--- config.mk ---
export PLATFORM = asap7
export DESIGN_NAME = seq_match_monitor
export DESIGN_NICKNAME = d
export VERILOG_FILES = /design/src/rtl/seq_match_monitor.sv
export SDC_FILE = /design/constraint.sdc
export NUM_CORES = 1
export LEC_CHECK = 0
export ABC_AREA = 0
export BUFFER_PORTS_ARGS = -buffer_cell BUFx2_ASAP7_75t_R
export CORE_UTILIZATION = 56
export CORNER = BC
export CTS_CLUSTER_DIAMETER = 5
export DETAILED_ROUTE_END_ITERATION = 10
export GPL_ROUTABILITY_DRIVEN = 0
export GPL_TIMING_DRIVEN = 0
export PLACE_DENSITY = 0.75
export SLEW_MARGIN = 0
export SYNTH_ARGS = -nofsm -noshare
export SYNTH_HDL_FRONTEND = slang
export SYNTH_HIERARCHICAL = 1
export SYNTH_MINIMUM_KEEP_SIZE = 0
export SYNTH_SLANG_ARGS = --single-unit
--- constraint.sdc ---
# times in ps, capacitances in fF
create_clock -name clk -period 340 [get_ports clk]
set_input_delay 34 -clock clk [delete_from_list [all_inputs] [get_ports clk]]
set_output_delay 34 -clock clk [all_outputs]
set_load 5 [all_outputs]
--- src/rtl/seq_match_monitor.sv ---
// Purpose : gap-statistics monitor. It counts match pulses and queues the
//           cycle distance between consecutive matches.
// Latency : match_cnt updates on the edge that samples seq. A gap entry is
//           visible on gap_valid the cycle after the pushing edge.
// Backpr. : gap_ready stalls the head entry. A push into a full FIFO with no
//           pop in the same cycle is dropped and sets the sticky ovf flag.
//
// Ports:
//   clk, rstn             clock and asynchronous active-low reset
//   seq                   single-cycle match pulse from the sequence detector
//   clr                   synchronous clear of all statistics; it overrides
//                         seq and pop in the same cycle
//   match_cnt             saturating count of matches
//   gap_valid/gap_ready   valid-ready handshake for gap_data
//   gap_data              oldest queued gap, first-word-fall-through
//   ovf                   sticky: at least one gap was dropped on a full FIFO

// Purpose : generic synchronous FIFO with first-word-fall-through read data.
// Latency : a write is visible on rd_vld/rd_dat the cycle after it is accepted.
// Backpr. : a write into a full FIFO is accepted only when a read happens in
//           the same cycle. Otherwise the write is ignored, and the caller
//           detects this through full.
module sync_fifo #(
   parameter int W     = 16,
   parameter int DEPTH = 4
) (
   input  logic         clk,
   input  logic         rstn,
   input  logic         clr,
   input  logic         wr_vld,
   input  logic [W-1:0] wr_dat,
   input  logic         rd_rdy,
   output logic         rd_vld,
   output logic [W-1:0] rd_dat,
   output logic         full
);

   localparam int AW = $clog2(DEPTH);
   localparam logic [AW:0] CNT_FULL = (AW+1)'(DEPTH);

   logic [W-1:0]  mem [DEPTH];
   logic [AW-1:0] wr_ptr;
   logic [AW-1:0] rd_ptr;
   logic [AW:0]   count;
   logic          rd_en;
   logic          wr_en;

   assign rd_vld = (count != '0);
   assign full   = (count == CNT_FULL);
   assign rd_dat = mem[rd_ptr];

   // clr wins over both ports. A pop frees the slot the push lands in, so a
   // full FIFO still accepts a push when a pop happens in the same cycle.
   assign rd_en = rd_vld && rd_rdy && !clr;
   assign wr_en = wr_vld && (!full || rd_en) && !clr;

   always_ff @(posedge clk or negedge rstn) begin
      if (!rstn) begin
         wr_ptr <= '0;
         rd_ptr <= '0;
         count  <= '0;
         // Storage is cleared so that the head data reads as zero out of reset.
         for (int i = 0; i < DEPTH; i++) begin
            mem[i] <= '0;
         end
      end else if (clr) begin
         wr_ptr <= '0;
         rd_ptr <= '0;
         count  <= '0;
      end else begin
         if (wr_en) begin
            mem[wr_ptr] <= wr_dat;
            wr_ptr      <= wr_ptr + AW'(1);
         end
         if (rd_en) begin
            rd_ptr <= rd_ptr + AW'(1);
         end
         if (wr_en && !rd_en) begin
            count <= count + (AW+1)'(1);
         end else if (rd_en && !wr_en) begin
            count <= count - (AW+1)'(1);
         end
      end
   end

endmodule

module seq_match_monitor #(
   parameter int CNT_W = 16,
   parameter int GAP_W = 16,
   parameter int DEPTH = 4
) (
   input  logic             clk,
   input  logic             rstn,
   input  logic             seq,
   input  logic             clr,
   output logic [CNT_W-1:0] match_cnt,
   output logic             gap_valid,
   input  logic             gap_ready,
   output logic [GAP_W-1:0] gap_data,
   output logic             ovf
);

   typedef enum logic {
      IDLE  = 1'b0,
      ARMED = 1'b1
   } state_t;

   localparam logic [CNT_W-1:0] CNT_MAX = '1;
   localparam logic [GAP_W-1:0] GAP_MAX = '1;
   localparam logic [GAP_W-1:0] GAP_ONE = GAP_W'(1);

   state_t           state;
   logic [GAP_W-1:0] gap_cnt;
   logic             push_vld;
   logic             pop;
   logic             fifo_full;

   // gap_cnt holds the distance from the last match to the current cycle.
   // Pushing it on the next match gives 1 for back-to-back pulses.
   assign push_vld = (state == ARMED) && seq && !clr;
   assign pop      = gap_valid && gap_ready;

   always_ff @(posedge clk or negedge rstn) begin
      if (!rstn) begin
         state   <= IDLE;
         gap_cnt <= '0;
      end else if (clr) begin
         state   <= IDLE;
         gap_cnt <= '0;
      end else begin
         case (state)
            IDLE: begin
               if (seq) begin
                  state   <= ARMED;
                  gap_cnt <= GAP_ONE;
               end
            end
            ARMED: begin
               if (seq) begin
                  gap_cnt <= GAP_ONE;
               end else if (gap_cnt == GAP_MAX) begin
                  // The gap is too long to represent, so it is abandoned
                  // silently. The next match starts a fresh measurement.
                  state   <= IDLE;
                  gap_cnt <= '0;
               end else begin
                  gap_cnt <= gap_cnt + GAP_ONE;
               end
            end
            default: begin
               state   <= IDLE;
               gap_cnt <= '0;
            end
         endcase
      end
   end

   always_ff @(posedge clk or negedge rstn) begin
      if (!rstn) begin
         match_cnt <= '0;
      end else if (clr) begin
         match_cnt <= '0;
      end else if (seq && (match_cnt != CNT_MAX)) begin
         match_cnt <= match_cnt + CNT_W'(1);
      end
   end

   // The flag is set only when the push is really lost. A full FIFO that is
   // popped in the same cycle still takes the new entry.
   always_ff @(posedge clk or negedge rstn) begin
      if (!rstn) begin
         ovf <= 1'b0;
      end else if (clr) begin
         ovf <= 1'b0;
      end else if (push_vld && fifo_full && !pop) begin
         ovf <= 1'b1;
      end
   end

   sync_fifo #(
      .W     (GAP_W),
      .DEPTH (DEPTH)
   ) u_gap_fifo (
      .clk    (clk),
      .rstn   (rstn),
      .clr    (clr),
      .wr_vld (push_vld),
      .wr_dat (gap_cnt),
      .rd_rdy (gap_ready),
      .rd_vld (gap_valid),
      .rd_dat (gap_data),
      .full   (fifo_full)
   );

endmodule

==> results_dict.tcl, run 1 <==
set metrics [dict create \
    synth-simple-area-share 0.222 \
    r2r_start "match_cnt[1]" \
    hold_slack_ps 5.01 \
    fmax_mhz 3710 \
    reg2reg_slack_ps 109 \
    numPlacedInstances 841 \
    slew_viol_final 0 \
    clockBufferDepth 2 \
    max_cap_viol_count 0 \
    sequentialPowerShare 0.424 \
    holdCritPathClass "in2async" \
    regArea_um2 39.8 \
    die_y_um 14.2 \
    cts_tree "done" \
    cts_setup_buffers 0 \
    seq_area_frac_synth 0.477 \
    critPathMaxFanout 10 \
    m3_length_um 823 \
    clk_latency_ps 49 \
    synth_seq_cells 105 \
    die_x_um 14.2 \
    fin_crit_sh 0.793 \
    io_pins 39 \
    grt_pass1_vias 5391 \
    synth-xor-area-share 0.0194 \
    grt_util_all_layers 0.101 \
    fin_nets 771 \
    core_area_um2 144 \
    dp_slack_ps 94.3 \
    numClockSinks 105 \
    intPower_mw 0.412 \
    start_util 0.578 \
    io_buffers 37 \
    critical_path_class "reg2out" \
    ys_types 37 \
    post_drt_via_cell_ratio 6.80 \
    drt_wl_total_mm 1.60 \
    wl_per_cell_um 1.86 \
    m2Wirelength_um 585 \
    grt_first_pass_wirelength_mm 2.60 \
    yosys_warnings 33 \
    post-synth-top-area-fraction 0.477 \
    top_layer_used "M5" \
    synthTopCellsByArea "DFFASRHQNx1 (48%), AND3x1 (9.0%), AO21x1 (8.6%)" \
    reg2reg_to "match_cnt[10]" \
    synthCells 611 \
    setup_slack_ps 70.4 \
    diodes 0 \
    combPwrFrac 0.121 \
    wl_m4_um 155 \
    first_pass_iters 4 \
    drc_errors 0 \
    finalInstanceArea_um2 95.8 \
    crit_required_ps 306 \
    cts-root-buf "BUFx4" \
    arrival_ps 236 \
    setup_violations 0 \
    power-per-cell-area_nw_per_um2 6450 \
    drive_above_1_share 0.228 \
    ant_nets 0 \
    drt-initial-drc-count 102 \
    worst_r2r_path_depth 5 \
    cts-htree-levels 3 \
    fin_util 0.664 \
    period_needed_ps 270 \
    synth_comb_area_leader "simple AND/OR/NAND/NOR gates" \
    grt_overflow_total 0 \
    synth_top_area_cell "DFFASRHQNx1" \
    cp-start-kind "flop" \
    cellLeakagePower_nw 50.4 \
    num-fill-cells 787 \
    relSlewSlack 0.711 \
    yosys.area_share.adder 0 \
    place_area_um2 93.8 \
    end_kind "primary output" \
    area_growth_syn_to_layout_pct 14.9 \
    vdd_drop_max_mv 2.16 \
    p_total_mw 0.618 \
    netSwitchingFraction 0.333 \
    stdcell_count 859 \
    clk_pin_slew_ps 21 \
    vias 5837 \
    multi_input_area_um2 34.9 \
    worst_slew_pin_slew_ps 92.4 \
    grt_max_degree 44 \
    setup_tns_ps 0 \
    rsz0062_at_grt "false" \
    clkPwrFrac 0.455 \
    cts_buffers 9 \
    synth_compound_area_frac 0.178 \
    hpwl_mm 1.18 \
    hold_violations 0 \
    syn_avg_cell_area_um2 0.136 \
    outcome "finished clean" \
    die-area_um2 202 \
    fin_worst_skew_ps 3.28 \
    p_switching_mw 0.206 \
    rows 44 \
    syn_area_um2 83.4 \
]
## critical path, cell delays in order, from the launching register on
cell and delay, ps:
DFFASRHQNx1 41, BUFx2 25, INVx1 21, BUFx2 27, OA211x2 31, AO21x1 17
BUFx2 20
## sequential cells by signal, indices dropped and copies added, names as in the netlist
name               flops
state                  1
match_cnt             16
u_gap_fifo/wr_ptr      2
u_gap_fifo/mem        64
gap_cnt               16
u_gap_fifo/rd_ptr      2
u_gap_fifo/count       3
ovf                    1
## cells in the final DEF, fill, tap and decap left out, types with 19 or more instances in the layout
cell type    count
OA211x2         19
NOR2x1          22
BUFx2           59
INVx1          109
AO21x1          82
AND3x1          86
AO21x2          20
NAND2x1         30
DFFASRHQNx1    105
TIEHIx1        105
## synthesized netlist by cell type, drive strengths merged
cell type  instances
OR4               14
TIEHI              2
AO22               1
DFFASRHQN        105
NOR2              22
AND3              87
AND4               1
AOI211             2
AO211              1
OR5                1
AO32               1
AO21             102
AOI21              4
OA211             19
AND2              15
NAND2             34
INV              109
OAI21             12
XNOR2              8
OR3               18
OR2                6
NOR3               2
XOR2               2
BUF               35
OA21               7
NAND3              1
## cell type report
type / instances / share of cell area
Sequential cell: 105 / 0.415
Multi-Input combinational cell: 360 / 0.365
Inverter: 109 / 0.0498
Tie cell: 105 / 0.0479
Buffer: 35 / 0.0397
Timing Repair Buffer: 41 / 0.0364
Tap cell: 88 / 0.0268
Clock buffer: 15 / 0.0186
Clock inverter: 1 / 0.000761
## timing repair
action,in CTS,in global routing
resized for setup,0,0
hold endpoints to repair,23,0
hold buffers,2,0
## worst max-delay path by stage
stage	startpoint	end	slack, ps	cells after the start
after detailed placement	clr	u_gap_fifo/mem[49]	94	9
after floorplan	match_cnt[0]	match_cnt[10]	123	6
after CTS	u_gap_fifo/rd_ptr[1]	gap_data[0]	71	6
after global routing	u_gap_fifo/rd_ptr[1]	gap_data[0]	59	6
final	u_gap_fifo/rd_ptr[1]	gap_data[0]	70	6
after global placement	clr	u_gap_fifo/mem[50]	96	9
## layer usage
layer / vias up / track usage
M1: 2208 / -
M2: 3219 / 0.234
M3: 378 / 0.211
M4: 32 / 0.0221
M5: 0 / 0.0276
M6: 0 / 0
M7: - / 0
## power groups by stage
stage,logic [mW],registers (mW),clock network [mW]
after CTS,0.0747,0.262,0.281
after global routing,0.0790,0.262,0.293
after floorplan,0.0526,0.270,0
after detailed placement,0.0740,0.271,0
final,0.0750,0.262,0.281
after global placement,0.0701,0.271,0
## cell families after synthesis
group / Yosys count
AND/OR/NAND/NOR: 201
flip-flops: 105
XOR/XNOR: 10
buffers and inverters: 144
other: 2
AO/OA/AOI/OAI: 149
Power figures use the tool's default switching activity.
==> run 2, diff against run 1 <==
==> constraint.sdc (replaced) <==
# times in ps, capacitances in fF
create_clock -name clk -period 250 [get_ports clk]
set_input_delay 25 -clock clk [delete_from_list [all_inputs] [get_ports clk]]
set_output_delay 25 -clock clk [all_outputs]
set_load 5 [all_outputs]
==> results_dict.tcl, run 2 (synthesized netlist as in run 1, its figures left out) <==
set metrics [dict create \
    die_x_um 14.2 \
    clockBufferDepth 2 \
    grt_max_degree 44 \
    sequentialPowerShare 0.423 \
    slew_viol_final 0 \
    wl_per_cell_um 1.86 \
    setup_violations 0 \
    critical_path_class "reg2out" \
    p_switching_mw 0.280 \
    vias 5858 \
    grt_first_pass_wirelength_mm 2.61 \
    cts-root-buf "BUFx4" \
    rsz0062_at_grt "false" \
    top_register "u_gap_fifo/mem" \
    drc_errors 0 \
    period_needed_ps 240 \
    numPlacedInstances 841 \
    netSwitchingFraction 0.333 \
    intPower_mw 0.561 \
    max_cap_viol_count 0 \
    final_common_cell "INVx1" \
    drt-initial-drc-count 96 \
    post_drt_via_cell_ratio 6.80 \
    grt_util_all_layers 0.102 \
    cp-start-kind "flop" \
    reg_top3 "u_gap_fifo/mem: 64 flops, gap_cnt: 16 flops, match_cnt: 16 flops" \
    cp-startpoint "u_gap_fifo/rd_ptr[0]" \
    rows 44 \
    fin_crit_sh 0.960 \
    critPathMaxFanout 10 \
    start_util 0.578 \
    stdcell_count 862 \
    holdCritPathClass "in2async" \
    grt_pass1_vias 5405 \
    first_pass_iters 4 \
    setup_slack_ps 10.1 \
    drt_wl_total_mm 1.60 \
    relSlewSlack 0.765 \
    largest_register_ffs 64 \
    fmax_mhz 4170 \
    setup_tns_ps 0 \
    cts_setup_buffers 0 \
    cellLeakagePower_nw 51.1 \
    numClockSinks 105 \
    io_pins 39 \
    cts-htree-levels 3 \
    worst_slew_pin_slew_ps 75.1 \
    core_area_um2 144 \
    end_kind "primary output" \
    wl_m4_um 162 \
    die-area_um2 202 \
    hold_violations 0 \
    diodes 0 \
    crit_required_ps 225 \
    combPwrFrac 0.123 \
    cts_tree "done" \
    arrival_ps 215 \
    die_y_um 14.2 \
    fin_worst_skew_ps 3.58 \
    clkPwrFrac 0.454 \
    io_buffers 37 \
    outcome "finished clean" \
    power-per-cell-area_nw_per_um2 8750 \
    hpwl_mm 1.18 \
    clk_pin_slew_ps 21 \
    m3_length_um 826 \
    m2Wirelength_um 582 \
    drive_above_1_share 0.233 \
    r2r_start "match_cnt[1]" \
    cts_buffers 9 \
    ant_nets 0 \
    dp_slack_ps 13.3 \
    area_growth_syn_to_layout_pct 15.4 \
    mostFrequentLayoutCells "INVx1 (108), DFFASRHQNx1 (105), TIEHIx1 (105)" \
    vdd_drop_max_mv 2.93 \
    fin_util 0.667 \
    grt_overflow_total 0 \
    clk_latency_ps 50 \
    fin_nets 774 \
]
## run 2: cell count changes in the layout (fill, tap and decap cells not counted), sizes merged
cell | previous run | this run
BUF | 91 | 94
## run 2: per-stage QoR
step | total power, mW | hold WS, ps | cell area (µm²)
2_1_floorplan | 0.439 | 8.10 | 87.9
3_3_place_gp | 0.464 | 41.3 | 93.2
3_5_place_dp | 0.469 | 40.8 | 93.8
4_1_cts | 0.841 | 0.381 | 96.0
5_1_grt | 0.864 | 0.0279 | 96.2
6_report | 0.841 | 2.08 | 96.2
## run 2: worst max-delay path, stage by stage, from the launching register on
cell	delay (ps)
DFFASRHQNx1	51
BUFx4f	23
BUFx3	24
NOR2x1	10
AO21x1	18
AO21x1	15
BUFx2	19
## run 2: power by group through the flow
stage                     sequential, mW  combinational, mW  clock (mW)
after detailed placement           0.368              0.101           0
after global placement             0.368             0.0953           0
final                              0.356              0.103       0.382
after CTS                          0.356              0.102       0.382
after global routing               0.357              0.109       0.399
after floorplan                    0.368             0.0715           0
## run 2: path summary, 6_finish.rpt
path,end,slack [ps],cells past startpoint
min in group clk,ovf,3,3
min reg2reg,gap_cnt[15],45,1
max,gap_data[5],10,6
max reg2reg,match_cnt[10],20,5
max in group asynchronous,u_gap_fifo/mem[19],213,3
min,u_gap_fifo/mem[4],2,3
## run 2: routing by layer
metal | vias up | global-route usage | part of all wire
M7 | - | 0 | 0
M6 | 0 | 0 | 0
M5 | 0 | 0.0276 | 0.020
M4 | 30 | 0.0223 | 0.10
M3 | 398 | 0.211 | 0.51
M2 | 3216 | 0.236 | 0.36
M1 | 2214 | - | -
## run 2: timing repair
action                                 CTS  global route
setup endpoints to repair               13            13
endpoints found under the hold margin   24             1
gates resized for setup                  4             6
hold buffers                             4             1
cloned                                   0             0
## run 2: final cells by class
class / count / area, µm²
fillers: 783 / 48.1
flip-flops and latches: 105 / 39.8
multi-input cells: 360 / 34.9
inverters: 109 / 4.78
tie cells: 105 / 4.59
plain buffers: 35 / 3.98
repair buffers: 44 / 3.70
well taps: 88 / 2.57
clock buffers: 15 / 1.78
clock inverters: 1 / 0.0729
==> run 3, diff against run 2 <==
--- a/config.mk
+++ b/config.mk
@@ -5,8 +5,9 @@
 export SDC_FILE = /design/constraint.sdc
 export NUM_CORES = 1
 export LEC_CHECK = 0
-export ABC_AREA = 0
+export ABC_AREA = 1
 export BUFFER_PORTS_ARGS = -buffer_cell BUFx2_ASAP7_75t_R
+export CORE_MARGIN = 1
 export CORE_UTILIZATION = 56
 export CORNER = BC
 export CTS_CLUSTER_DIAMETER = 5
@@ -14,6 +15,7 @@
 export GPL_ROUTABILITY_DRIVEN = 0
 export GPL_TIMING_DRIVEN = 0
 export PLACE_DENSITY = 0.75
+export RECOVER_POWER = 50
 export SLEW_MARGIN = 0
 export SYNTH_ARGS = -nofsm -noshare
 export SYNTH_HDL_FRONTEND = slang
==> results_dict.tcl, run 3 <==
set metrics [dict create \
    outcome "finished clean" \
    syn_area_um2 86.3 \
    drive_above_1_share 0.202 \
    cp_cell_sequence "BUFx2 -> INVx2 -> BUFx3 -> AO21x1 -> AO21x1 -> NAND2x1 -> BUFx2" \
    die_y_um 14.4 \
    hold_violations 0 \
    synth-xor-area-share 0.0186 \
    critPathTopFamily "buffers and inverters" \
    critical_path_class "reg2out" \
    cts-root-buf "BUFx4" \
    core_area_um2 150 \
    io_buffers 38 \
    grt_max_degree 41 \
    first_pass_iters 4 \
    relSlewSlack 0.591 \
    synthCells 603 \
    die-area_um2 208 \
    cts_buffers 9 \
    worst_slew_pin_slew_ps 131 \
    post-synth-top-area-fraction 0.461 \
    period_needed_ps 243 \
    ys_top_cells_by_count "NOR2x1 (117), DFFASRHQNx1 (105), AO21x1 (77), AOI21x1 (66), INVx1 (54)" \
    ys.flop_type "DFFASRHQNx1" \
    cp-start-kind "flop" \
    fin_util 0.656 \
    finalInstanceArea_um2 98.6 \
    critPathSlowestCell "DFFASRHQNx1" \
    grt_overflow_total 0 \
    final_common_cell "NOR2x1" \
    synth_comb_area_leader "simple AND/OR/NAND/NOR gates" \
    rows 45 \
    synthTopCellsByArea "DFFASRHQNx1 (46%), NOR2x1 (12%), AOI21x1 (8.9%)" \
    synth-simple-area-share 0.234 \
    drt_wl_total_mm 1.58 \
    setup_tns_ps 0 \
    power-per-cell-area_nw_per_um2 16900 \
    grt_pass1_vias 5335 \
    wl_per_cell_um 1.84 \
    critPathMaxFanout 10 \
    synth_seq_cells 105 \
    stdcell_count 857 \
    synth_top_area_cell "DFFASRHQNx1" \
    crit_buf_inv 4 \
    clockBufferDepth 2 \
    die_x_um 14.4 \
    area_growth_syn_to_layout_pct 14.2 \
    top_register "u_gap_fifo/mem" \
    numPlacedInstances 837 \
    post_drt_via_cell_ratio 6.59 \
    reg_top3 "u_gap_fifo/mem: 64 flops, gap_cnt: 16 flops, match_cnt: 16 flops" \
    cellLeakagePower_nw 49.0 \
    fin_nets 768 \
    clk_latency_ps 50 \
    mostFrequentLayoutCells "NOR2x1 (117), DFFASRHQNx1 (105), TIEHIx1 (105)" \
    slew_viol_final 0 \
    grt_util_all_layers 0.0965 \
    drc_errors 0 \
    vdd_drop_max_mv 4.60 \
    vias 5649 \
    start_util 0.575 \
    max_cap_viol_count 0 \
    ant_nets 0 \
    synth_compound_area_frac 0.221 \
    syn_avg_cell_area_um2 0.143 \
    holdCritPathClass "in2reg" \
    synth.most_common_cell "NOR2x1" \
    setup_violations 0 \
    end_kind "primary output" \
    drt-initial-drc-count 101 \
    arrival_ps 218 \
    hpwl_mm 1.22 \
    crit_required_ps 225 \
    clk_pin_slew_ps 22 \
    fin_crit_sh 0.971 \
    yosys_warnings 33 \
    numClockSinks 105 \
    synthArstFlopShare 1.00 \
    ys_types 28 \
    fmax_mhz 4120 \
    fin_worst_skew_ps 3.49 \
    critPathMaxStageDelay_ps 42 \
    cts-htree-levels 3 \
    seq_area_frac_synth 0.461 \
    largest_register_ffs 64 \
    place_area_um2 97.2 \
    grt_first_pass_wirelength_mm 2.60 \
    cts_tree "done" \
    diodes 0 \
    rsz0062_at_grt "false" \
    yosys.area_share.adder 0 \
    io_pins 39 \
]
run 3: cell types whose count changed after synthesis, sizes merged, moves of 7 or more:
cell	delta
NOR2	+104
AO21	-8
XNOR2	-7
NAND2	+19
AND3	-81
OA211	-19
OR3	-15
OR4	-14
XOR2	+7
INV	-53
AOI21	+62
NAND3	+7
run 3: report_power, final:
part / internal (mW) / switching [mW]
combinational: 0.268 / 0.378
sequential: 0.589 / 0.0580
clock: 0.171 / 0.204
run 3: routing by layer:
layer | global-route usage | vias up | wire length (µm) | part of all wire
M7 | 0 | - | 0 | 0
M6 | 0 | 0 | 0 | 0
M5 | 0.0158 | 0 | 23 | 0.015
M4 | 0.0292 | 33 | 130 | 0.082
M3 | 0.203 | 308 | 825 | 0.52
M2 | 0.222 | 3159 | 598 | 0.38
M1 | - | 2149 | - | -
run 3: kinds of logic (layout without fill, tap and decap cells):
kind of cell           after synthesis  in the layout
AO/OA/AOI/OAI                      184            184
XOR/XNOR                            10             10
flip-flops                         105            105
other                                2            105
AND/OR/NAND/NOR                    214            214
buffers and inverters               88            149
run 3: cell type report:
type,instances,area (µm²)
Fill cell,838,51.6
Timing Repair Buffer,47,3.43
Inverter,56,2.54
Sequential cell,105,39.8
Buffer,31,2.99
Tap cell,90,2.62
Clock inverter,1,0.0875
Tie cell,105,4.59
Clock buffer,14,1.71
Multi-Input combinational cell,408,40.8
run 3: final timing paths:
| path | startpoint | cells past startpoint | to | slack [ps] |
|---|---|---|---|---|
| max in group asynchronous | rstn | 5 | match_cnt[13] | 124 |
| min reg2reg | u_gap_fifo/mem[3] | 1 | u_gap_fifo/mem[3] | 39 |
| max reg2reg | state | 9 | u_gap_fifo/mem[27] | 26 |
| max | u_gap_fifo/rd_ptr[0] | 7 | gap_data[0] | 7 |
| min | seq | 3 | gap_cnt[0] | 5 |
| min in group asynchronous | rstn | 4 | u_gap_fifo/mem[28] | 7 |
run 3: worst register-to-register path, stage by stage, from the launching register on:
cell and delay [ps]:
DFFASRHQNx1 47, NOR2x1 11, AND2x2 17, NAND2x1 10, INVx1 11, OAI21x1 19, OR3x1 27, BUFx2 20
BUFx2 32, AOI21x1 15
run 3: what timing repair did:
| item | CTS | global route |
|---|---|---|
| endpoints found under the setup margin | 14 | 14 |
| hold buffers | 6 | 0 |
| endpoints found under the hold margin | 22 | 0 |
| resized for setup | 3 | 1 |
| setup buffers | 0 | 0 |
run 3: metrics by stage:
stage	setup WS [ps]	hold slack [ps]	power [mW]
after global placement	27.9	38.4	1.30
final	7.23	4.59	1.67
after floorplan	49.7	8.10	1.18
after detailed placement	25.5	29.5	1.31
after global routing	0.324	0.792	1.72
after CTS	1.65	3.04	1.68
